[src/rtl/seven_seg_scan.sv]
// -----------------------------------------------------------------------------
// seven_seg_scan
//
// Multiplexed multi-digit seven-segment display driver. A committed value of
// NUM_DIGITS nibbles is scanned one digit per refresh tick onto shared segment
// lines with a one-hot digit select. New values are captured by a load strobe
// into a pending register and only committed at a frame boundary, so a digit
// never shows a mix of old and new data.
//
// Parameters
//   NUM_DIGITS  number of digits scanned (1..8)
//   DIV         clocks per refresh tick, i.e. per-digit dwell (>= 1)
//
// Ports
//   clk         system clock, rising edge
//   rst         synchronous active-high reset
//   load        one-cycle strobe, captures data_in/dp_in as pending value
//   data_in     nibble k drives digit k, digit 0 least significant
//   dp_in       decimal-point enable per digit
//   hex_mode    1: decode 0-F, 0: BCD with 10-15 blank (sampled live)
//   seg         segments {a,b,c,d,e,f,g}, MSB = a, active-high
//   dp          decimal point of the selected digit, active-high
//   dig         one-hot digit select, active-high
//   pending     a loaded value is waiting for commit
//   frame_done  one-cycle pulse after each full scan
//
// Build option
//   SEVEN_SEG_LZ_BLANK_EN  when defined, leading zero digits (from the top
//                          digit downward, never digit 0) are blanked.
// -----------------------------------------------------------------------------
module seven_seg_scan #(
    parameter int NUM_DIGITS = 4,
    parameter int DIV        = 50000
) (
    input  logic                    clk,
    input  logic                    rst,
    input  logic                    load,
    input  logic [4*NUM_DIGITS-1:0] data_in,
    input  logic [NUM_DIGITS-1:0]   dp_in,
    input  logic                    hex_mode,
    output logic [6:0]              seg,
    output logic                    dp,
    output logic [NUM_DIGITS-1:0]   dig,
    output logic                    pending,
    output logic                    frame_done
);

    localparam int PW = (DIV > 1) ? $clog2(DIV) : 1;
    localparam int IW = (NUM_DIGITS > 1) ? $clog2(NUM_DIGITS) : 1;

    localparam logic [PW-1:0] PCNT_LAST = PW'(DIV - 1);
    localparam logic [IW-1:0] IDX_LAST  = IW'(NUM_DIGITS - 1);

    logic [PW-1:0]           pcnt;
    logic [IW-1:0]           idx;
    logic                    tick;
    logic                    wrap;

    logic [4*NUM_DIGITS-1:0] pend_data;
    logic [NUM_DIGITS-1:0]   pend_dp;
    logic [4*NUM_DIGITS-1:0] com_data;
    logic [NUM_DIGITS-1:0]   com_dp;

    logic [3:0]              cur_nib;
    logic [6:0]              cur_seg;

    // Nibble to {a..g}. In BCD mode the non-decimal codes are blanked.
    function automatic logic [6:0] decode(input logic [3:0] nib, input logic hex);
        logic [6:0] s;
        case (nib)
            4'h0:    s = 7'b1111110;
            4'h1:    s = 7'b0110000;
            4'h2:    s = 7'b1101101;
            4'h3:    s = 7'b1111001;
            4'h4:    s = 7'b0110011;
            4'h5:    s = 7'b1011011;
            4'h6:    s = 7'b1011111;
            4'h7:    s = 7'b1110000;
            4'h8:    s = 7'b1111111;
            4'h9:    s = 7'b1111011;
            4'hA:    s = 7'b1110111;
            4'hB:    s = 7'b0011111;
            4'hC:    s = 7'b1001110;
            4'hD:    s = 7'b0111101;
            4'hE:    s = 7'b1001111;
            default: s = 7'b1000111;
        endcase
        if (!hex && (nib > 4'd9)) begin
            s = 7'b0000000;
        end
        return s;
    endfunction

    assign tick = (pcnt == PCNT_LAST);
    assign wrap = tick && (idx == IDX_LAST);

    // Prescaler and digit index.
    // NOTE: every sequential process uses non-blocking assignments so that all
    // registers update from the same pre-edge values, independent of order.
    always_ff @(posedge clk) begin
        if (rst) begin
            pcnt <= '0;
            idx  <= '0;
        end else if (tick) begin
            pcnt <= '0;
            idx  <= (idx == IDX_LAST) ? '0 : idx + 1'b1;
        end else begin
            pcnt <= pcnt + 1'b1;
        end
    end

    // Pending/committed value handling. A load in the wrap cycle bypasses the
    // pending register so the newest data is shown from the next frame on.
    // NOTE: the data registers are reset as well as the control bits, because
    // a reset must also clear what is on the display, not just the scan.
    always_ff @(posedge clk) begin
        if (rst) begin
            pend_data <= '0;
            pend_dp   <= '0;
            com_data  <= '0;
            com_dp    <= '0;
            pending   <= 1'b0;
        end else if (load && wrap) begin
            com_data  <= data_in;
            com_dp    <= dp_in;
            pending   <= 1'b0;
        end else if (load) begin
            pend_data <= data_in;
            pend_dp   <= dp_in;
            pending   <= 1'b1;
        end else if (wrap && pending) begin
            com_data  <= pend_data;
            com_dp    <= pend_dp;
            pending   <= 1'b0;
        end
    end

`ifdef SEVEN_SEG_LZ_BLANK_EN
    // Blank mask from the committed value: digit k (k >= 1) is blanked while
    // it and every digit above it are zero. Digit 0 is never blanked.
    logic [NUM_DIGITS-1:0] blank;
    logic                  zero_run;

    always_comb begin
        blank    = '0;
        zero_run = 1'b1;
        for (int k = NUM_DIGITS - 1; k >= 1; k--) begin
            zero_run = zero_run && (com_data[4*k +: 4] == 4'd0);
            blank[k] = zero_run;
        end
    end
`endif

    // Segment pattern for the digit currently selected by idx.
    // NOTE: outputs of a combinational process are given a default first so
    // that no path leaves them unassigned and no latch is inferred.
    always_comb begin
        cur_nib = com_data[4*int'(idx) +: 4];
        cur_seg = decode(cur_nib, hex_mode);
`ifdef SEVEN_SEG_LZ_BLANK_EN
        if (blank[idx]) begin
            cur_seg = 7'b0000000;
        end
`endif
    end

    // Registered display outputs; they lag idx by one clock.
    always_ff @(posedge clk) begin
        if (rst) begin
            seg        <= '0;
            dp         <= 1'b0;
            dig        <= '0;
            frame_done <= 1'b0;
        end else begin
            seg        <= cur_seg;
            dp         <= com_dp[idx];
            dig        <= NUM_DIGITS'(1) << idx;
            frame_done <= wrap;
        end
    end

endmodule

[config.mk]
export PLATFORM = ihp-sg13g2
export DESIGN_NAME = seven_seg_scan
export DESIGN_NICKNAME = d
export VERILOG_FILES = /design/src/rtl/seven_seg_scan.sv
export SDC_FILE = /design/constraint.sdc
export NUM_CORES = 1
export LEC_CHECK = 0
export ABC_AREA = 1
export BUFFER_PORTS_ARGS = -buffer_cell sg13g2_buf_4
export CAP_MARGIN = 20
export CELL_PAD_IN_SITES_DETAIL_PLACEMENT = 0
export CELL_PAD_IN_SITES_GLOBAL_PLACEMENT = 1
export CORE_UTILIZATION = 40
export DETAILED_ROUTE_END_ITERATION = 8
export PLACE_DENSITY_LB_ADDON = 0.1
export SLEW_MARGIN = 5
export SYNTH_ARGS = -nofsm -noshare
export SYNTH_HDL_FRONTEND = slang
export SYNTH_SLANG_ARGS = --single-unit
[constraint.sdc]
create_clock -name clk -period 1.85 [get_ports clk]
set_input_delay 0.37 -clock clk [delete_from_list [all_inputs] [get_ports clk]]
set_output_delay 0.37 -clock clk [all_outputs]
set_load 0.05 [all_outputs]
[ihp-sg13g2_excerpts/config.mk]
# Excerpt of ihp-sg13g2/config.mk
# The design's config.mk overrides what is set with ?=.
export DONT_USE_CELLS += \
sg13g2_lgcp_1 \
sg13g2_sighold \
sg13g2_slgcp_1 \
sg13g2_dfrbp_2
export CORE_MARGIN ?= 17.5
export PLACE_DENSITY ?= 0.65
export MIN_ROUTING_LAYER    ?= Metal2
export MAX_ROUTING_LAYER    ?= Metal5
[ihp-sg13g2_excerpts/tech.lef]
# Excerpt of ihp-sg13g2/lef/sg13g2_tech.lef
LAYER Metal1
  TYPE ROUTING ;
  DIRECTION HORIZONTAL ;
  PITCH 0.42 ;
  WIDTH 0.16 ;
END Metal1
LAYER Metal2
  TYPE ROUTING ;
  DIRECTION VERTICAL ;
  PITCH 0.48 ;
  WIDTH 0.20 ;
END Metal2
LAYER Metal3
  TYPE ROUTING ;
  DIRECTION HORIZONTAL ;
  PITCH 0.42 ;
  WIDTH 0.20 ;
END Metal3
LAYER Metal4
  TYPE ROUTING ;
  DIRECTION VERTICAL ;
  PITCH 0.48 ;
  WIDTH 0.20 ;
END Metal4
LAYER Metal5
  TYPE ROUTING ;
  DIRECTION HORIZONTAL ;
  PITCH 0.42 ;
  WIDTH 0.20 ;
END Metal5
# Excerpt of ihp-sg13g2/lef/sg13g2_stdcell.lef
SITE CoreSite
  CLASS CORE ;
  SIZE 0.48 BY 3.78 ;
END CoreSite
[ihp-sg13g2_excerpts/setRC.tcl]
# Excerpt of ihp-sg13g2/setRC.tcl
# Resistance in kohm and capacitance in pF, per um of wire. Final timing uses extracted values instead.
set_layer_rc -layer Metal2 -resistance 2.53519E-03 -capacitance 1.69121E-04
set_layer_rc -layer Metal3 -resistance 1.54329E-03 -capacitance 1.82832E-04
set_layer_rc -layer Metal4 -resistance 6.31424E-04 -capacitance 1.66454E-04
set_layer_rc -layer Metal5 -resistance 6.84051E-04 -capacitance 8.57431E-05
set_wire_rc -signal -resistance 2.07259E-03 -capacitance 1.73072E-04
set_wire_rc -clock -resistance 2.48603E-03 -capacitance 1.44812E-04
[ihp-sg13g2_excerpts/cells.lib]
/* An excerpt, not the whole library; the values are those that the flow read. It holds, for a
   selection of cell families, the type with the most instances after synthesis of run 1. It also
   covers part of the worst setup path after synthesis of run 1. Delay tables are given for some
   arcs of that path, cut to the rows and columns near its slews and loads. Other cells, attributes
   and tables are omitted. */
/* ihp-sg13g2/lib/sg13g2_stdcell_typ_1p20V_25C.lib */
library (sg13g2_stdcell_typ_1p20V_25C) {
  delay_model : table_lookup;
  capacitive_load_unit (1,pf);
  leakage_power_unit : "1pW";
  time_unit : "1ns";
  voltage_unit : "1V";
  nom_temperature : 25;
  nom_voltage : 1.2;
  operating_conditions (sg13g2_stdcell_typ_1p20V_25C) {
    process : 1;
    temperature : 25;
    voltage : 1.2;
  }
  lu_table_template (TIMING_DELAY_7x7ds1) {
    variable_1 : input_net_transition;
    variable_2 : total_output_net_capacitance;
  }
  cell (sg13g2_a21oi_1) {
    area : 9.072;
    cell_leakage_power : 114.477;
    pin (Y) {
      direction : "output";
      function : "!((A1*A2)+B1)";
    }
    pin (A1) {
      direction : "input";
      capacitance : 0.00301392;
    }
    pin (A2) {
      direction : "input";
      capacitance : 0.00304949;
    }
    pin (B1) {
      direction : "input";
      capacitance : 0.00287829;
    }
  }
  cell (sg13g2_dfrbpq_1) {
    area : 48.9888;
    cell_leakage_power : 510.516;
    pin (Q) {
      direction : "output";
      function : "IQ";
      timing () {
        related_pin : "CLK";
        timing_sense : non_unate;
        timing_type : rising_edge;
        cell_rise (TIMING_DELAY_7x7ds1) {
          index_1 ("0.0186, 0.0966");
          index_2 ("0.001, 0.0234");
          values ( \
            "0.156312, 0.221556", \
            "0.193883, 0.259702" \
          );
        }
      }
    }
    pin (CLK) {
      direction : "input";
      capacitance : 0.00276968;
    }
    pin (D) {
      direction : "input";
      capacitance : 0.00141962;
    }
    pin (RESET_B) {
      direction : "input";
      capacitance : 0.00508666;
    }
    ff (IQ,IQN) {
      clear : "RESET_B'";
      clocked_on : "CLK";
      next_state : "D";
    }
  }
  cell (sg13g2_inv_1) {
    area : 5.4432;
    cell_leakage_power : 63.0032;
    pin (Y) {
      direction : "output";
      function : "!(A)";
    }
    pin (A) {
      direction : "input";
      capacitance : 0.00286745;
    }
  }
  cell (sg13g2_nand2_2) {
    area : 10.8864;
    pin (Y) {
      direction : "output";
      function : "!(A*B)";
      timing () {
        related_pin : "A";
        timing_sense : negative_unate;
        timing_type : combinational;
        cell_fall (TIMING_DELAY_7x7ds1) {
          index_1 ("0.0966, 0.174");
          index_2 ("0.001, 0.0468");
          values ( \
            "0.0486642, 0.169885", \
            "0.0604594, 0.205843" \
          );
        }
      }
      timing () {
        related_pin : "B";
        timing_sense : negative_unate;
        timing_type : combinational;
        cell_fall (TIMING_DELAY_7x7ds1) {
          index_1 ("0.0186, 0.0966");
          index_2 ("0.001, 0.0468");
          values ( \
            "0.0335398, 0.133185", \
            "0.0573555, 0.170153" \
          );
        }
      }
    }
    pin (A) {
      direction : "input";
      capacitance : 0.00559162;
    }
    pin (B) {
      direction : "input";
      capacitance : 0.00571313;
    }
  }
  cell (sg13g2_nand2b_2) {
    area : 14.5152;
    pin (Y) {
      direction : "output";
      function : "!(!A_N*B)";
      timing () {
        related_pin : "B";
        timing_sense : negative_unate;
        timing_type : combinational;
        cell_rise (TIMING_DELAY_7x7ds1) {
          index_1 ("0.0186, 0.0966");
          index_2 ("0.001, 0.0468, 0.078");
          values ( \
            "0.0202435, 0.0865096, 0.129812", \
            "0.0386663, 0.129232, 0.174052" \
          );
        }
      }
    }
    pin (A_N) {
      direction : "input";
      capacitance : 0.00219968;
    }
    pin (B) {
      direction : "input";
      capacitance : 0.00561566;
    }
  }
  cell (sg13g2_nand3_1) {
    area : 9.072;
    pin (Y) {
      direction : "output";
      function : "!(A*B*C)";
      timing () {
        related_pin : "A";
        timing_sense : negative_unate;
        timing_type : combinational;
        cell_fall (TIMING_DELAY_7x7ds1) {
          index_1 ("0.0966, 0.174");
          index_2 ("0.001, 0.0234");
          values ( \
            "0.0694206, 0.217081", \
            "0.0856332, 0.252329" \
          );
        }
      }
    }
    pin (A) {
      direction : "input";
      capacitance : 0.00287977;
    }
    pin (B) {
      direction : "input";
      capacitance : 0.00300949;
    }
    pin (C) {
      direction : "input";
      capacitance : 0.00297917;
    }
  }
  cell (sg13g2_nand4_1) {
    area : 10.8864;
    pin (Y) {
      direction : "output";
      function : "!(A*B*C*D)";
      timing () {
        related_pin : "A";
        timing_sense : negative_unate;
        timing_type : combinational;
        cell_fall (TIMING_DELAY_7x7ds1) {
          index_1 ("0.0186, 0.0966, 0.174, 0.3294");
          index_2 ("0.001, 0.0234");
          values ( \
            "0.0571422, 0.23621", \
            "0.0832838, 0.269501", \
            "0.101703, 0.302745", \
            "0.128065, 0.362824" \
          );
        }
      }
    }
    pin (A) {
      direction : "input";
      capacitance : 0.00287103;
    }
    pin (B) {
      direction : "input";
      capacitance : 0.00301034;
    }
    pin (C) {
      direction : "input";
      capacitance : 0.00302907;
    }
    pin (D) {
      direction : "input";
      capacitance : 0.00299934;
    }
  }
  cell (sg13g2_nor3_2) {
    area : 16.3296;
    pin (Y) {
      direction : "output";
      function : "!(A+B+C)";
      timing () {
        related_pin : "C";
        timing_sense : negative_unate;
        timing_type : combinational;
        cell_rise (TIMING_DELAY_7x7ds1) {
          index_1 ("0.0186, 0.0966, 0.174");
          index_2 ("0.001, 0.0468");
          values ( \
            "0.0462979, 0.253526", \
            "0.0695274, 0.282839", \
            "0.0837911, 0.313448" \
          );
        }
      }
    }
    pin (A) {
      direction : "input";
      capacitance : 0.00575969;
    }
    pin (B) {
      direction : "input";
      capacitance : 0.0057518;
    }
    pin (C) {
      direction : "input";
      capacitance : 0.00557185;
    }
  }
  cell (sg13g2_o21ai_1) {
    area : 9.072;
    cell_leakage_power : 126.64;
    pin (Y) {
      direction : "output";
      function : "!((A1+A2)*B1)";
    }
    pin (A1) {
      direction : "input";
      capacitance : 0.00337155;
    }
    pin (A2) {
      direction : "input";
      capacitance : 0.0033406;
    }
    pin (B1) {
      direction : "input";
      capacitance : 0.00320963;
    }
  }
}
**Yosys cells after proc, flatten, opt, wreduce, memory -nomap -nowiden**

Memory sizes are Yosys's and may differ from the RTL's. A register that Yosys moved wholly into a read port is not among the register bits.
Index checks and enable logic that the tools add are counted.

- Bits in registers: 65
- ROM bits: 112
- Word-level logic and storage cells: 44
- Memories kept: 1

Memories:

| memory | depth | width | read ports | clocked after memory_dff | wr ports | RTL line | text |
|---|---|---|---|---|---|---|---|
| (name not given) | 16 | 7 | 1 | 1 | 0 | 70 | `case (nib)` |

- Add/subtract/negate cells: 2
- $lt $le $gt $ge: 2
- Eq/ne operators: 3
- Shift operators: 2
- Muxes and demuxes: 11
- Bitwise operators: 1
- Reduce and logical (&&, ||, !) cells: 12

Operators with widths:

| operator | count |
|---|---|
| 16-bit two-way mux | 3 |
| 16-bit by 1-bit adder with 16-bit output (second input constant) | 1 |
| 16-bit equality test (second input constant) | 1 |
| 16-bit by 5-bit variable part select with 4-bit output | 1 |
| 4-bit two-way mux | 3 |
| 2-bit OR reduction | 3 |
| 4-bit greater-than comparator (second input constant) | 1 |
| 1-bit logical AND | 4 |
| 2-bit AND reduction | 2 |
| 2-bit nonzero test | 2 |
| 1-bit by 2-bit << shifter with 4-bit output (first input constant) | 1 |
| 2-bit by 3-bit < comparator with 1-bit output (second input constant) | 1 |
| 1-bit two-way mux | 3 |
| 2-bit by 1-bit adder with 2-bit output (second input constant) | 1 |
| 1-bit binary-select mux with 2-bit select | 1 |
| 2-bit equality test (second input constant) | 1 |
| 2-bit two-way mux | 1 |
| 2-bit by 1-bit != test with 1-bit output (second input constant) | 1 |
| 1-bit logical NOT | 1 |
| 1-bit NOT | 1 |

**Logic depth before layout (Yosys ltp)**

Gate-level depths: netlist of run 1.

- Depth in word-level cells: 6
- Depth in mapped cells: 13
- Gate-level depth less buffers: 12

**Worst setup path before layout of run 1**

No wires, ideal clock.

- Path kind: reg2reg
- From: register pcnt[0]
- To: register pcnt[15]
- Arrival: 1,158 ps
- Path slack: 572 ps
- Stages on the path, launching flop included: 10
- Period minus slack after synthesis: 1,278 ps
- Cell sequence: dfrbpq_1 > nand2_2 > nor3_2 > nand4_1 > nor3_2 > nand3_1 > nor3_2 > nand2_2 > nand2b_2 > nor2b_2

- Word-level cells in the longest chain between the ends: 2

RTL lines:

| what | RTL line | text |
|---|---|---|
| start, declared | 54 | `logic [PW-1:0] pcnt;` |
| start signal, assigned | 108 | `pcnt <= pcnt + 1'b1;` |
| parallel branches: the longest is 2 deep, another holds 16-bit by 1-bit adder with 16-bit output | -- |  |

Several ways; the timed one is not identified.
A chain may end at the register's enable or synchronous reset.

**Worst setup path after layout of run 1**

- From: register idx[0]
- To: register seg[6]

- Word-level cells in the longest chain between the ends: 4

RTL lines:

| what | RTL line | text |
|---|---|---|
| start, declared | 55 | `logic [IW-1:0] idx;` |
| start signal, assigned | 106 | `idx <= (idx == IDX_LAST) ? '0 : idx + 1'b1;` |
| 16-bit by 5-bit variable part select with 4-bit output (*) | 158 | `cur_nib = com_data[4*int'(idx) +: 4];` |
| 4-bit greater-than comparator | 88 | `if (!hex && (nib > 4'd9)) begin` |
| 1-bit logical AND | 88 |  |
| 2-bit OR reduction (no line) | -- |  |
| end, declared | 41 | `output logic [6:0] seg,` |

Every way passes the cells marked *; elsewhere a longest branch is shown, timed or not.

**The excerpt's cells in the synthesized netlist of run 1**

Cells by type:

| cell type | count | area (um^2) |
|---|---|---|
| dfrbpq_1 | 72 | 3,527.2 |
| o21ai_1 | 70 | 635.0 |
| a21oi_1 | 52 | 471.7 |
| inv_1 | 51 | 277.6 |
| nand3_1 | 7 | 63.5 |
| nor3_2 | 3 | 49.0 |
| nand2_2 | 3 | 32.7 |
| nand4_1 | 2 | 21.8 |
| nand2b_2 | 1 | 14.5 |
| types not in the excerpt (18) | 136 | 1,135.7 |
| all cells | 397 | 6,228.7 |

**Cell delays on the worst setup path before layout of run 1**

No wires, ideal clock.

- Path kind: reg2reg
- Clock arrival at the launching flip-flop: 0.0000 ns

Arc by arc:

| cell type | pins | transitions | slew at the input (ns) | fanout | output load (pF) | cell delay (ns) | arrival at the output (ns) |
|---|---|---|---|---|---|---|---|
| dfrbpq_1 | CLK to Q | rise to rise | 0.0000 | 3 | 0.0120 | 0.1792 | 0.1792 |
| nand2_2 | B to Y | rise to fall | 0.0592 | 3 | 0.0111 | 0.0693 | 0.2485 |
| nor3_2 | C to Y | fall to rise | 0.0495 | 6 | 0.0175 | 0.1308 | 0.3794 |
| nand4_1 | A to Y | rise to fall | 0.1467 | 3 | 0.0111 | 0.1832 | 0.5626 |
| nor3_2 | C to Y | fall to rise | 0.1696 | 3 | 0.0088 | 0.1221 | 0.6847 |
| nand3_1 | A to Y | rise to fall | 0.1124 | 3 | 0.0111 | 0.1408 | 0.8255 |
| nor3_2 | C to Y | fall to rise | 0.1252 | 4 | 0.0151 | 0.1425 | 0.9680 |
| nand2_2 | A to Y | rise to fall | 0.1422 | 2 | 0.0078 | 0.0756 | 1.0436 |
| nand2b_2 | B to Y | fall to rise | 0.0561 | 1 | 0.0027 | 0.0320 | 1.0756 |
| nor2b_2 | B_N to Y | rise to rise | 0.0248 | 1 | 0.0014 | 0.0828 | 1.1584 |

- Arrival: 1.1584 ns
- Data required time: 1.7308 ns
- Path slack: 0.5724 ns

==> results list, run 1 <==
- In this run the tool buffered the top-level ports with 37 buffer cells.
- Height of the die: roughly 160 microns
* Biggest cell delay along the critical path: approximately 280 ps
* Total of cells resized after clock tree synthesis: 0
* Hold Crit Class: primary input to flip-flop
- Max-fanout violation count: 1
- The clock passes through at most 2 buffers.
* Area growth syn-to-layout: 24.5%
* Yosys warnings: 1
* Iteration-0 DRC Markers: 102
- Count of placed standard cells in the final layout, fillers left out: 540
* GPL Wtd Cong: ~0.48
* Final Max Slew Viols: 0
- The netlist uses 27 different library cells.
- Headroom to the max-slew limit came out at between 80% and 90%.
* Power after layout: 3.40 mW
- The number of buffers and inverters on the critical path is 2.
- Cell row count: 32
- After detailed routing, the average wire length per cell comes to around 19 microns.
- Largest net degree at the start of global routing: 17
* Skew final: around 12 ps
- Hold-fix buffer count after cts: 0
* Synthesized instance count: 397
- The post-route netlist has 12.0% of its cells at a drive strength greater than 1.
- Setup repair after global routing left no endpoint under its margin.
* Remaining design rule violation count: 0
- Ports placed on the boundary: 38
* All-Layer GR Usage: under 10%
- Setup total negative slack on the finished layout was measured at 0 ps.
- Dividing the final minimum period by the clock period gives between 80% and 90%.
- Across all layers, the routed design uses ~2.9k vias.
* Minimum setup slack in the final design: between 200 and 300 ps
* Vias in the first global route: between 2k and 3k
- Violations in the final reports: fanout limit
* Area of the mapped netlist: between 0.006 and 0.007 sq mm
- TritonCTS built the clock tree.
- Count of H-tree levels built during CTS: 4
- Worst Path Required: 2070 ps
- The library cells used most frequently in the layout, excluding fill and tap cells, are 72 x sg13g2_dfrbpq_1, 72 x sg13g2_tiehi, 70 x sg13g2_o21ai_1, 59 x sg13g2_inv_1, 52 x sg13g2_a21oi_1.
- The first global-routing pass estimated 16.5 mm of wire.
- Summed over all cells, the static leakage comes to between 400 and 500 nW.
- The final hold violation count is 0.
* Floorplan die area: 0.0255 sq mm
- Number of setup buffers added after CTS: 0
- Dividing the detail-routed via count by the number of cells gives approximately 5.3.
* Post-Place Setup Slack: 287 ps
* Antenna violations before repair: 0
- Traced cell by cell, the critical path runs through buf_1, buf_1, nor2_1, nor2_1, a22oi_1, o21ai_1, o21ai_1, o21ai_1, nand2b_1, a21oi_1.
- Slack of the worst reg-to-reg path: ~280 ps
- CTS saw a little over 70 sinks.
- Clock-pin slew of the registers on the worst-case setup and hold paths: roughly 40 ps
- For this design, the slowest cell found on the critical path is sg13g2_o21ai_1.
* Skew-Pair Late Insertion Delay: 340 ps
* Worst-margin pin slew: roughly 440 ps
- In this run the horizontal extent of the chip is ~160 microns.
- In this run, placement finished with an instance count of ~500.
- By startpoint and endpoint, the worst setup path is classified as flip-flop to flip-flop.
* Flops & latches, synth: a little over 70
- Cells fill roughly half of the core in the end.
* Category of the worst setup path capture point: flip-flop
- Overall overflow remaining after global route: 0
- CTS placed an instance of sg13g2_buf_4 at the clock tree root.
* Total setup violations reported at the end of the flow: 0
* Wirelength, routed: between 10 and 15 mm
* Layout Nets: around 560
- Share of synthesized area occupied by flip-flops and latches: between 50% and 60%
- Starting Density: 41.4%
* Number of maximum-capacitance violations: 0
- Static timing analysis puts the maximum clock frequency at about 0.64 GHz.
* Mapped Avg Cell Area: about 16 sq um
* Endpoint arrival time on the critical path: about 1800 ps
- Status: finished with violations
- The worst path needs approximately 1600 ps of the cycle, external delays included.
* Pre-Repair DR Iteration Count: 4
* Core area: around 0.015 sq mm
- Post-detail-place hpwl: 7.91 mm
* Maximum fanout encountered on the critical timing path: 8
- CP most frequent cell: sg13g2_o21ai_1
* Antenna diodes: 0
- In this run the remaining antenna-violating nets after routing total 0.
- Largest delay contributor family on the critical path: compound AO/OA/AOI/OAI gates
* Ratio of total power to cell area: roughly 440 mW/mm^2
* Number of clock buffers inserted by TritonCTS: 17
- For this floorplan the total number of well-tap instances is 0.
- Max VDD drop: ~5.5 mV
- The worst setup path is launched from a flip-flop.
-- synth_stat cells, drive strengths merged --
cell / instances / area, sq um
a21oi: 52 / 472
a221oi: 2 / 29.0
a22oi: 3 / 32.5
and3: 1 / 12.7
buf: 20 / 196
dfrbpq: 72 / 3530
inv: 52 / 285
nand2: 44 / 330
nand2b: 5 / 50.8
nand3: 7 / 63.5
nand4: 2 / 21.8
nor2: 38 / 279
nor2b: 4 / 39.9
nor3: 22 / 221
nor4: 1 / 10.9
o21ai: 70 / 635
tiehi: 1 / 7.26
xnor2: 1 / 14.5
-- sequential cells by signal, indices dropped and copies added, names as in the netlist, 2 cells and up --
name and count:
com_dp 4, com_data 16, pcnt 16, pend_data 16, seg 7, idx 2
pend_dp 4, dig 4
-- path summary, 6_finish.rpt --
| path | from | endpoint | depth (start not counted) |
|---|---|---|---|
| max reg2reg | idx[0] | seg[6] | 10 |
| min reg2reg | pcnt[0] | pcnt[0] | 1 |
| min | data_in[2] | pend_data[2] | 3 |
| max | idx[0] | seg[6] | 10 |
-- report_power, final --
| group | internal [mW] | switching [mW] |
|---|---|---|
| Clock | 0.664 | 0.429 |
| Sequential | 2.14 | 0.00750 |
| Combinational | 0.0585 | 0.101 |
-- kinds of logic after synthesis --
family	synth area share [%]
buffers and inverters	7.72
XOR/XNOR	0.233
flip-flops	56.6
AND/OR/NAND/NOR	16.5
AO/OA/AOI/OAI	18.8
other	0.117
-- metrics by stage --
step,hold slack (ps),area (sq um)
final,244,7750
after global routing,232,7750
after detailed placement,274,7320
after CTS,233,7750
after global placement,275,7320
after floorplan,259,6740
-- worst min-delay path: stages --
cell	delay, ps
sg13g2_buf_4	60
sg13g2_o21ai_1	80
sg13g2_a21oi_1	30
-- final cells by class --
type,count,area (sq um)
Clock buffer,17,392
Clock inverter,8,43.5
Fill cell,879,7280
Inverter,52,285
Multi-Input combinational cell,252,2210
Sequential cell,72,3530
Tie cell,72,523
Timing Repair Buffer,67,771
-- layer usage --
| layer | wire (microns) | vias to the layer above | track usage, % | share of wire (%) |
|---|---|---|---|---|
| Metal1 | - | 1586 | - | - |
| Metal2 | 5180 | 1252 | 13.5 | 51 |
| Metal3 | 4750 | 34 | 9.53 | 47 |
| Metal4 | 142 | 0 | 0 | 1.4 |
| Metal5 | 0 | - | 0 | 0 |
Power figures use the tool's default switching activity.
==> inputs of run 2 (changes only) <==
--- a/config.mk
+++ b/config.mk
@@ -5,7 +5,7 @@
 export SDC_FILE = /design/constraint.sdc
 export NUM_CORES = 1
 export LEC_CHECK = 0
-export ABC_AREA = 1
+export ABC_AREA = 0
 export BUFFER_PORTS_ARGS = -buffer_cell sg13g2_buf_4
 export CAP_MARGIN = 20
 export CELL_PAD_IN_SITES_DETAIL_PLACEMENT = 0
==> constraint.sdc (replaced) <==
create_clock -name clk -period 1.35 [get_ports clk]
set_input_delay 0.27 -clock clk [delete_from_list [all_inputs] [get_ports clk]]
set_output_delay 0.27 -clock clk [all_outputs]
set_load 0.05 [all_outputs]
==> results list, run 2 <==
* Number of maximum-capacitance violations: 0 (unchanged)
- The first-pass GRT wire length came to 19.9 mm (+20%).
- The number of antenna cells inserted came to 0 (unchanged).
- Buf/Inv on CP: 2 (unchanged)
- The total placed cells including tap cells is 518 (+0.58%).
- The reported leakage power was 561 nW (+14%).
- The average cell area after synthesis is 17.4 sq um (+11%).
* Cell type of the slowest stage on the worst timing path: sg13g2_and4_2
- The required time of the critical path came to 1560 ps (-510 ps).
- Largest regs: com_data: 16 flops, pcnt: 16 flops, pend_data: 16 flops
- Tap cells: 0 (unchanged)
- The initial antenna violation count is 0 (unchanged).
- The initial core utilization is 40.6% (-0.82 points).
- The worst setup path is of the flip-flop to flip-flop kind.
- The run finished, with violations left.
* Floorplan die area: 0.0272 sq mm (+6.7%)
- The number of slew-limit violations in the final report was 0 (unchanged).
* Height of the die: 165 microns (+3.3%)
- The buffer levels on the longest clock path was 2 (unchanged).
- Pre-Repair DR Iteration Count: 6 (+2)
* Iteration-0 DRC Markers: 144 (+41%)
* Unique masters post-synth: 34 (+26%)
- RSZ-0062 raised after global routing: no
- Of all cell types, the one taking the most synthesized area is sg13g2_dfrbpq_1.
- The final net count is 563 (+0.90%).
- The number of H-tree levels is 4 (unchanged).
- TritonCTS built the clock tree.
- Area growth syn-to-layout: 23.0%
* Total number of vias: 3034 (+5.6%)
- The number of buffers inserted for hold repair after clock tree synthesis is 0 (unchanged).
- The x dimension of the die was 165 microns (+3.3%).
- The proportion of synthesized chip area in sequential cells is 52.2% (-4.5 points).
- The CTS buffer count is 17 (unchanged).
* Yosys warnings: 1 (unchanged)
- Largest net degree at the start of global routing: 17 (unchanged)
- Wirelength, routed: 12.1 mm (+20%)
* Largest delay contributor family on the critical path: simple AND/OR/NAND/NOR gates
* Filler cells: 972 (+11%)
- Cell types with the largest area share after synthesis: sg13g2_dfrbpq_1 52%, sg13g2_a22oi_1 6.6%, sg13g2_nor2_1 5.2%
- The remaining design rule violation count is 0 (unchanged).
* Endpoint arrival time on the critical path: 1460 ps (-320 ps)
* Category of the worst setup path capture point: flip-flop
* Critical path launch point type: flip-flop
* Violations in the final reports: fanout limit
- All-Layer GR Usage: 6.48% (+0.83 points)
- The half-perimeter wire length of the detailed placement result was 9.34 mm (+18%).
- The clock latency on the worst-skew pair is 330 ps (about the same).
* Total setup violations reported at the end of the flow: 0 (unchanged)
- Cell with the most instances after synthesis: sg13g2_dfrbpq_1
* CTS Root Buffer Type: sg13g2_buf_4
* Final critical path time including I/O delays and setup: 1250 ps (-316 ps)
- Clock-pin slew of the registers on the worst-case setup and hold paths: 30 ps (about the same)
* GPL Wtd Cong: 0.472 (-1.2%)
* Vias/cell: 5.57 (+4.7%)
- The most used flip-flop cell after synthesis is sg13g2_dfrbpq_1.
- The via count of the first global-routing pass is 3202 (+13%).
- The number of storage elements in the synthesis netlist came to 72 (unchanged).
* Ports placed on the boundary: 38 (unchanged)
- The fraction of the cycle the final worst path needs came to 92.7% (+7.9 points).
- The worst clock skew came to 4.17 ps (-7.40 ps).
- The max-fanout violation count is 1 (unchanged).
* Clock Sink Count: 72 (unchanged)
* Average wire per standard cell: 22.2 microns (+19%)
- Biggest cell delay along the critical path: 300 ps (+20 ps)
- Traced cell by cell, the critical path runs through nand4_1, buf_2, nor3_2, and4_2, buf_2, a22oi_1, nor2_1.
* Count of port buffers added during placement: 37 (unchanged)
- Synthesized instance count: 389 (-2.0%)
* Antenna-violating nets left: 0 (unchanged)
- Max VDD drop: 5.78 mV (+5.2%)
* CP most frequent cell: sg13g2_buf_2
* Overall overflow remaining after global route: 0 (unchanged)
- The area inside the core boundary is 0.0167 sq mm (+11%).
- Hold Crit Class: primary input to flip-flop
- Relative max-transition margin: 90.2% (+7.8 points)
* Worst-margin pin slew: 246 ps (-195 ps)
- Cell row count: 34 (+6.3%)
* Most used cells in the layout excluding fill and tap cells: 72 x sg13g2_dfrbpq_1, 72 x sg13g2_tiehi, 48 x sg13g2_nor2_1, 42 x sg13g2_buf_4, 41 x sg13g2_a22oi_1
- Maximum operating frequency: 0.799 GHz (+25%)
- Maximum fanout encountered on the critical timing path: 7 (-1)
- The final hold violation count was 0 (unchanged).
- The fraction of layout cells with a size suffix above 1 came to 14.7% (+2.6 points).
- Top-area cell type share of the netlist area: 52.2% (-4.5 points)
* Ratio of total power to cell area: 563 mW/mm^2 (+28%)
- The commonest cells after synthesis are 72 x sg13g2_dfrbpq_1, 48 x sg13g2_nor2_1, 41 x sg13g2_a22oi_1.
* Area of the mapped netlist: 0.00676 sq mm (+8.6%)
* Setup tns final: 0 ps (unchanged)
- Count of placed standard cells in the final layout, fillers left out: 545 (+0.93%)
[run 2: cell count changes after synthesis, sizes merged, moves of 11 or more]
cell   before  now
a21oi      52   30
a22oi       3   41
buf        20   31
inv        52   25
nand2      44   18
nand3       7   25
nor3       22    7
o21ai      70   31
[run 2: layout make-up]
type / instances / area [sq um] / area share [%]
Clock inverter: 8 / 43.5 / 0.523
Multi-Input combinational cell: 259 / 2640 / 31.7
Clock buffer: 17 / 392 / 4.71
Inverter: 25 / 136 / 1.64
Timing Repair Buffer: 92 / 1060 / 12.7
Tie cell: 72 / 523 / 6.28
Sequential cell: 72 / 3530 / 42.4
[run 2: power by group]
group	internal, mW	switching (mW)
registers	2.93	0.0168
logic	0.0887	0.139
clock network	0.910	0.595
[run 2: cells by family (layout without fill, tap and decap cells)]
family	count (synthesis)	in the layout	share of synthesized area (%)
AOI/OAI and AO/OA	104	104	15.5
xor gates and xnor gates	18	18	3.86
buffers and inverters	57	142	8.72
DFF	72	72	52.2
muxes	5	5	2.52
other	1	72	0.107
and+or+nand+nor	132	132	17.1
[run 2: path summary, 6_finish.rpt]
| check | end | cells past startpoint | slack [ps] | start |
|---|---|---|---|---|
| max | com_data[14] | 7 | 100 | pcnt[2] |
| min | dig[1] | 2 | 100 | rst |
| max reg2reg | com_data[14] | 7 | 100 | pcnt[2] |
| min reg2reg | pend_data[9] | 2 | 310 | pend_data[9] |
[run 2: worst register-to-register path, stage delays in order, from the launching register on]
cell and delay, ps:
sg13g2_dfrbpq_1 210, sg13g2_nand4_1 110, sg13g2_buf_2 110, sg13g2_nor3_2 100, sg13g2_and4_2 300, sg13g2_buf_2 160, sg13g2_a22oi_1 80, sg13g2_nor2_1 60
[run 2: metrics by stage]
step	area, sq um	power, mW	util [%]	hold WS, ps	setup WS [ps]
after floorplan	7280	3.11	-	282	220
after detailed placement	7860	3.21	47.2	302	13.5
after global placement	7860	3.20	47.2	296	67.3
after global routing	8320	4.85	50.0	67.8	1.78
after CTS	8290	4.73	49.8	89.5	0.819
final	8320	4.68	50.0	101	99.2
[run 2: repair_timing]
| action | 4_1_cts | 5_1_grt |
|---|---|---|
| setup buffers | 0 | 2 |
| resized for setup | 0 | 2 |
| endpoints found under the setup margin | 0 | 39 |
[run 2: routing by layer]
metal,track usage [%],vias up,wire length (microns)
Metal1,-,1655,-
Metal2,16.4,1338,6580
Metal3,10.2,41,5390
Metal4,0,0,146
Metal5,0,-,0
==> inputs of run 3 (changes only) <==
==> constraint.sdc (replaced) <==
create_clock -name clk -period 1.3 [get_ports clk]
set_input_delay 0.26 -clock clk [delete_from_list [all_inputs] [get_ports clk]]
set_output_delay 0.26 -clock clk [all_outputs]
set_load 0.05 [all_outputs]
==> results list, run 3 (synthesis gave the netlist of run 2 again) <==
- The combined flip-flop and latch cell area is 0.00353 sq mm (+0.15%).
- In the layout the commonest cells are 72 x sg13g2_tiehi, 69 x sg13g2_dfrbpq_1, 48 x sg13g2_nor2_1, 48 x sg13g2_buf_1, 46 x sg13g2_buf_4.
- Category of the worst setup path capture point: flip-flop
* Iteration-0 DRC Markers: 124 (-14%)
* Critical path launch point type: flip-flop
- Placed cell count: 525 (+1.4%)
* First-pass GRT wire length: 19.6 mm (-1.2%)
- The final RePlAce weighted congestion came to 0.482 (+2.2%).
* All-Layer GR Usage: 6.45% (-0.030 points)
* Max VDD drop: 21.6 mV (+270%)
- Final critical path time including I/O delays and setup: 1240 ps (-14.0 ps)
- The max-capacitance violation count came to 0 (unchanged).
- Type of the worst setup path: flip-flop to flip-flop
- The number of antenna cells inserted was 0 (unchanged).
* Ports placed on the boundary: 38 (unchanged)
- The clock net sink count is 72 (unchanged).
- The initial core utilization was 40.6% (unchanged).
* Tap cells: 0 (unchanged)
* Logic gate share of total power: 5.0% (about the same)
- Total setup violations reported at the end of the flow: 0 (unchanged)
- Pre-Repair DR Iteration Count: 4 (-2)
* Leakage power: 551 nW (-1.7%)
- Count of placed standard cells in the final layout, fillers left out: 557 (+2.2%)
* Part of the power in registers: 62.9% (about the same)
- The depth of the worst register-to-register path came to 8 (+1).
- The total of fill cells in the finished design was 997 (+2.6%).
* Tightest hold margin: 103 ps (+2.02 ps)
- Skew-Pair Late Insertion Delay: 340 ps (about the same)
* Area growth syn-to-layout: 24.2%
- Maximum operating frequency: 0.809 GHz (+1.1%)
- End of the worst register-to-register path: com_data[10]
* Number of clock buffers inserted by TritonCTS: 17 (unchanged)
- The post-detailed-route via-to-cell ratio was 5.46 (-1.9%).
- The pin count of the biggest net entering global routing was 17 (unchanged).
- Floorplan die area: 0.0272 sq mm (unchanged)
- The power per unit of standard cell area is 580 mW/mm^2 (+3.0%).
- Most common library cell in the layout ignoring fill and taps: sg13g2_tiehi
- Core area: 0.0167 sq mm (unchanged)
* Post-Place Setup Slack: 14.2 ps (+0.703 ps)
* Largest regs: com_data: 16 flops, pcnt: 16 flops, pend_data: 16 flops
* TritonCTS clock tree: done
* Wirelength, routed: 12.3 mm (+1.6%)
* Clock-pin slew of the registers on the worst-case setup and hold paths: 30 ps (about the same)
- The multi-input combinational cell area came to 0.00264 sq mm (+0.14%).
- Post-detail-place hpwl: 9.31 mm (-0.28%)
- Endpoint arrival time on the critical path: 1450 ps (about the same)
- The register-to-register setup slack came to 60 ps (-40 ps).
* Fin. Hold Viols: 0 (unchanged)
- The count of antenna-violating nets left after detailed routing was 0 (unchanged).
- Part of the cycle the worst path needs: 95.1% (+2.5 points)
- Remaining design rule violation count: 0 (unchanged)
- Following the worst setup path forward leads to its endpoint at com_data[10].
- The via count is 3042 (+0.26%).
- Buffers from clock root to sink, at most: 2 (unchanged)
- The max-fanout violation count is 1 (unchanged).
* Height of the die: 165 microns (unchanged)
- Relative contribution of the clock network to total power: 32.2% (about the same)
- The number of H-tree levels is 4 (unchanged).
- In this run the critical register-to-register path is launched from pcnt[0].
* CTS Root Buffer Type: sg13g2_buf_4
- The final worst setup slack is 63.2 ps (-36.0 ps).
* Power after layout: 4.87 mW (+4.0%)
- The number of port buffers is 37 (unchanged).
* Violations in the final reports: fanout limit
- Average wire per standard cell: 22.1 microns (-0.56%)
- Hold Crit Class: primary input to flip-flop
- Relative max-transition margin: 92.3% (+2.1 points)
- The run finished, with violations left.
* Switching Power: 0.786 mW (+4.6%)
- The required time of the critical path was 1520 ps (-40 ps).
* Switching Fraction: 16.1% (+0.095 points)
* Cell row count: 34 (unchanged)
- The highest net fanout along the worst path was 8 (+1).
- Fraction of final layout cells with drive strength greater than 1: 15.6% (+0.94 points)
* Layout Nets: 575 (+2.1%)
- The x dimension of the die is 165 microns (unchanged).
* Internal Pwr Total: 4.08 mW (+3.9%)
- Setup repair after global routing could not meet its margin everywhere.
* Final Max Slew Viols: 0 (unchanged)
- Tracing the worst setup path back leads to its startpoint at pcnt[0].
* Worst-margin pin slew: 194 ps (-52.8 ps)
- Overall overflow remaining after global route: 0 (unchanged)
- The initial antenna violation count came to 0 (unchanged).
* Skew final: 6.56 ps (+2.39 ps)
- The via count of the first global-routing pass came to 3145 (-1.8%).
==> run 3: cell count changes in the layout (fill, tap and decap cells not counted), sizes merged <==
cell  previous run  this run
buf            109       121
==> run 3: layout make-up <==
| class | count | area share, % |
|---|---|---|
| timing repair buffer | 104 | 13.5 |
| inverter | 25 | 1.62 |
| tie | 72 | 6.22 |
| clock buffer | 17 | 4.67 |
| multi-input combinational | 259 | 31.5 |
| clock inverter | 8 | 0.518 |
| sequential | 72 | 42.1 |
==> run 3: through the flow <==
stage	util (%)	instance area [sq um]	TNS, ps
2_1_floorplan	-	7280	0
3_3_place_gp	47.3	7880	0
3_5_place_dp	47.3	7880	0
4_1_cts	50.0	8320	0
5_1_grt	50.4	8400	-340
6_report	50.4	8400	0
==> run 3: worst max-delay path, stage by stage, from the launching register on <==
cell and delay, ps:
sg13g2_dfrbpq_1 180, sg13g2_nand4_1 170, sg13g2_buf_1 110, sg13g2_nor4_2 160
sg13g2_nand4_1 140, sg13g2_buf_2 120, sg13g2_buf_4 100, sg13g2_a22oi_1 90
sg13g2_nor2_1 40
==> run 3: how the worst min path moves through the flow <==
stage | cells after the start | slack (ps) | end | from
after floorplan | 2 | 280 | com_data[14] | com_data[14]
final | 3 | 100 | pend_data[15] | data_in[15]
after global routing | 3 | 90 | pend_data[15] | data_in[15]
after global placement | 2 | 290 | pend_data[3] | pend_data[3]
after CTS | 3 | 90 | pend_data[15] | data_in[15]
after detailed placement | 2 | 300 | pend_dp[3] | pend_dp[3]
==> run 3: what timing repair did <==
action                                  in CTS  in global routing
endpoints found under the setup margin       1                 43
resized for setup                            1                 10
setup buffers                                0                  7
hold endpoints to repair                     0                  0
pin swaps                                    0                 10
hold buffers                                 0                  0
==> run 3: power groups by stage <==
stage,combinational [mW],clock [mW],sequential [mW]
global placement,0.237,0,3.09
CTS,0.241,1.61,3.06
global route,0.269,1.71,3.06
detailed placement,0.239,0,3.09
finish,0.241,1.57,3.06
floorplan,0.117,0,3.11
==> run 3: metal layers <==
metal | wire, microns | global-route usage (%) | up-vias
Metal4 | 241 | 0 | 0
Metal1 | - | - | 1687
Metal2 | 6760 | 16.4 | 1324
Metal5 | 0 | 0 | -
Metal3 | 5310 | 10.1 | 31
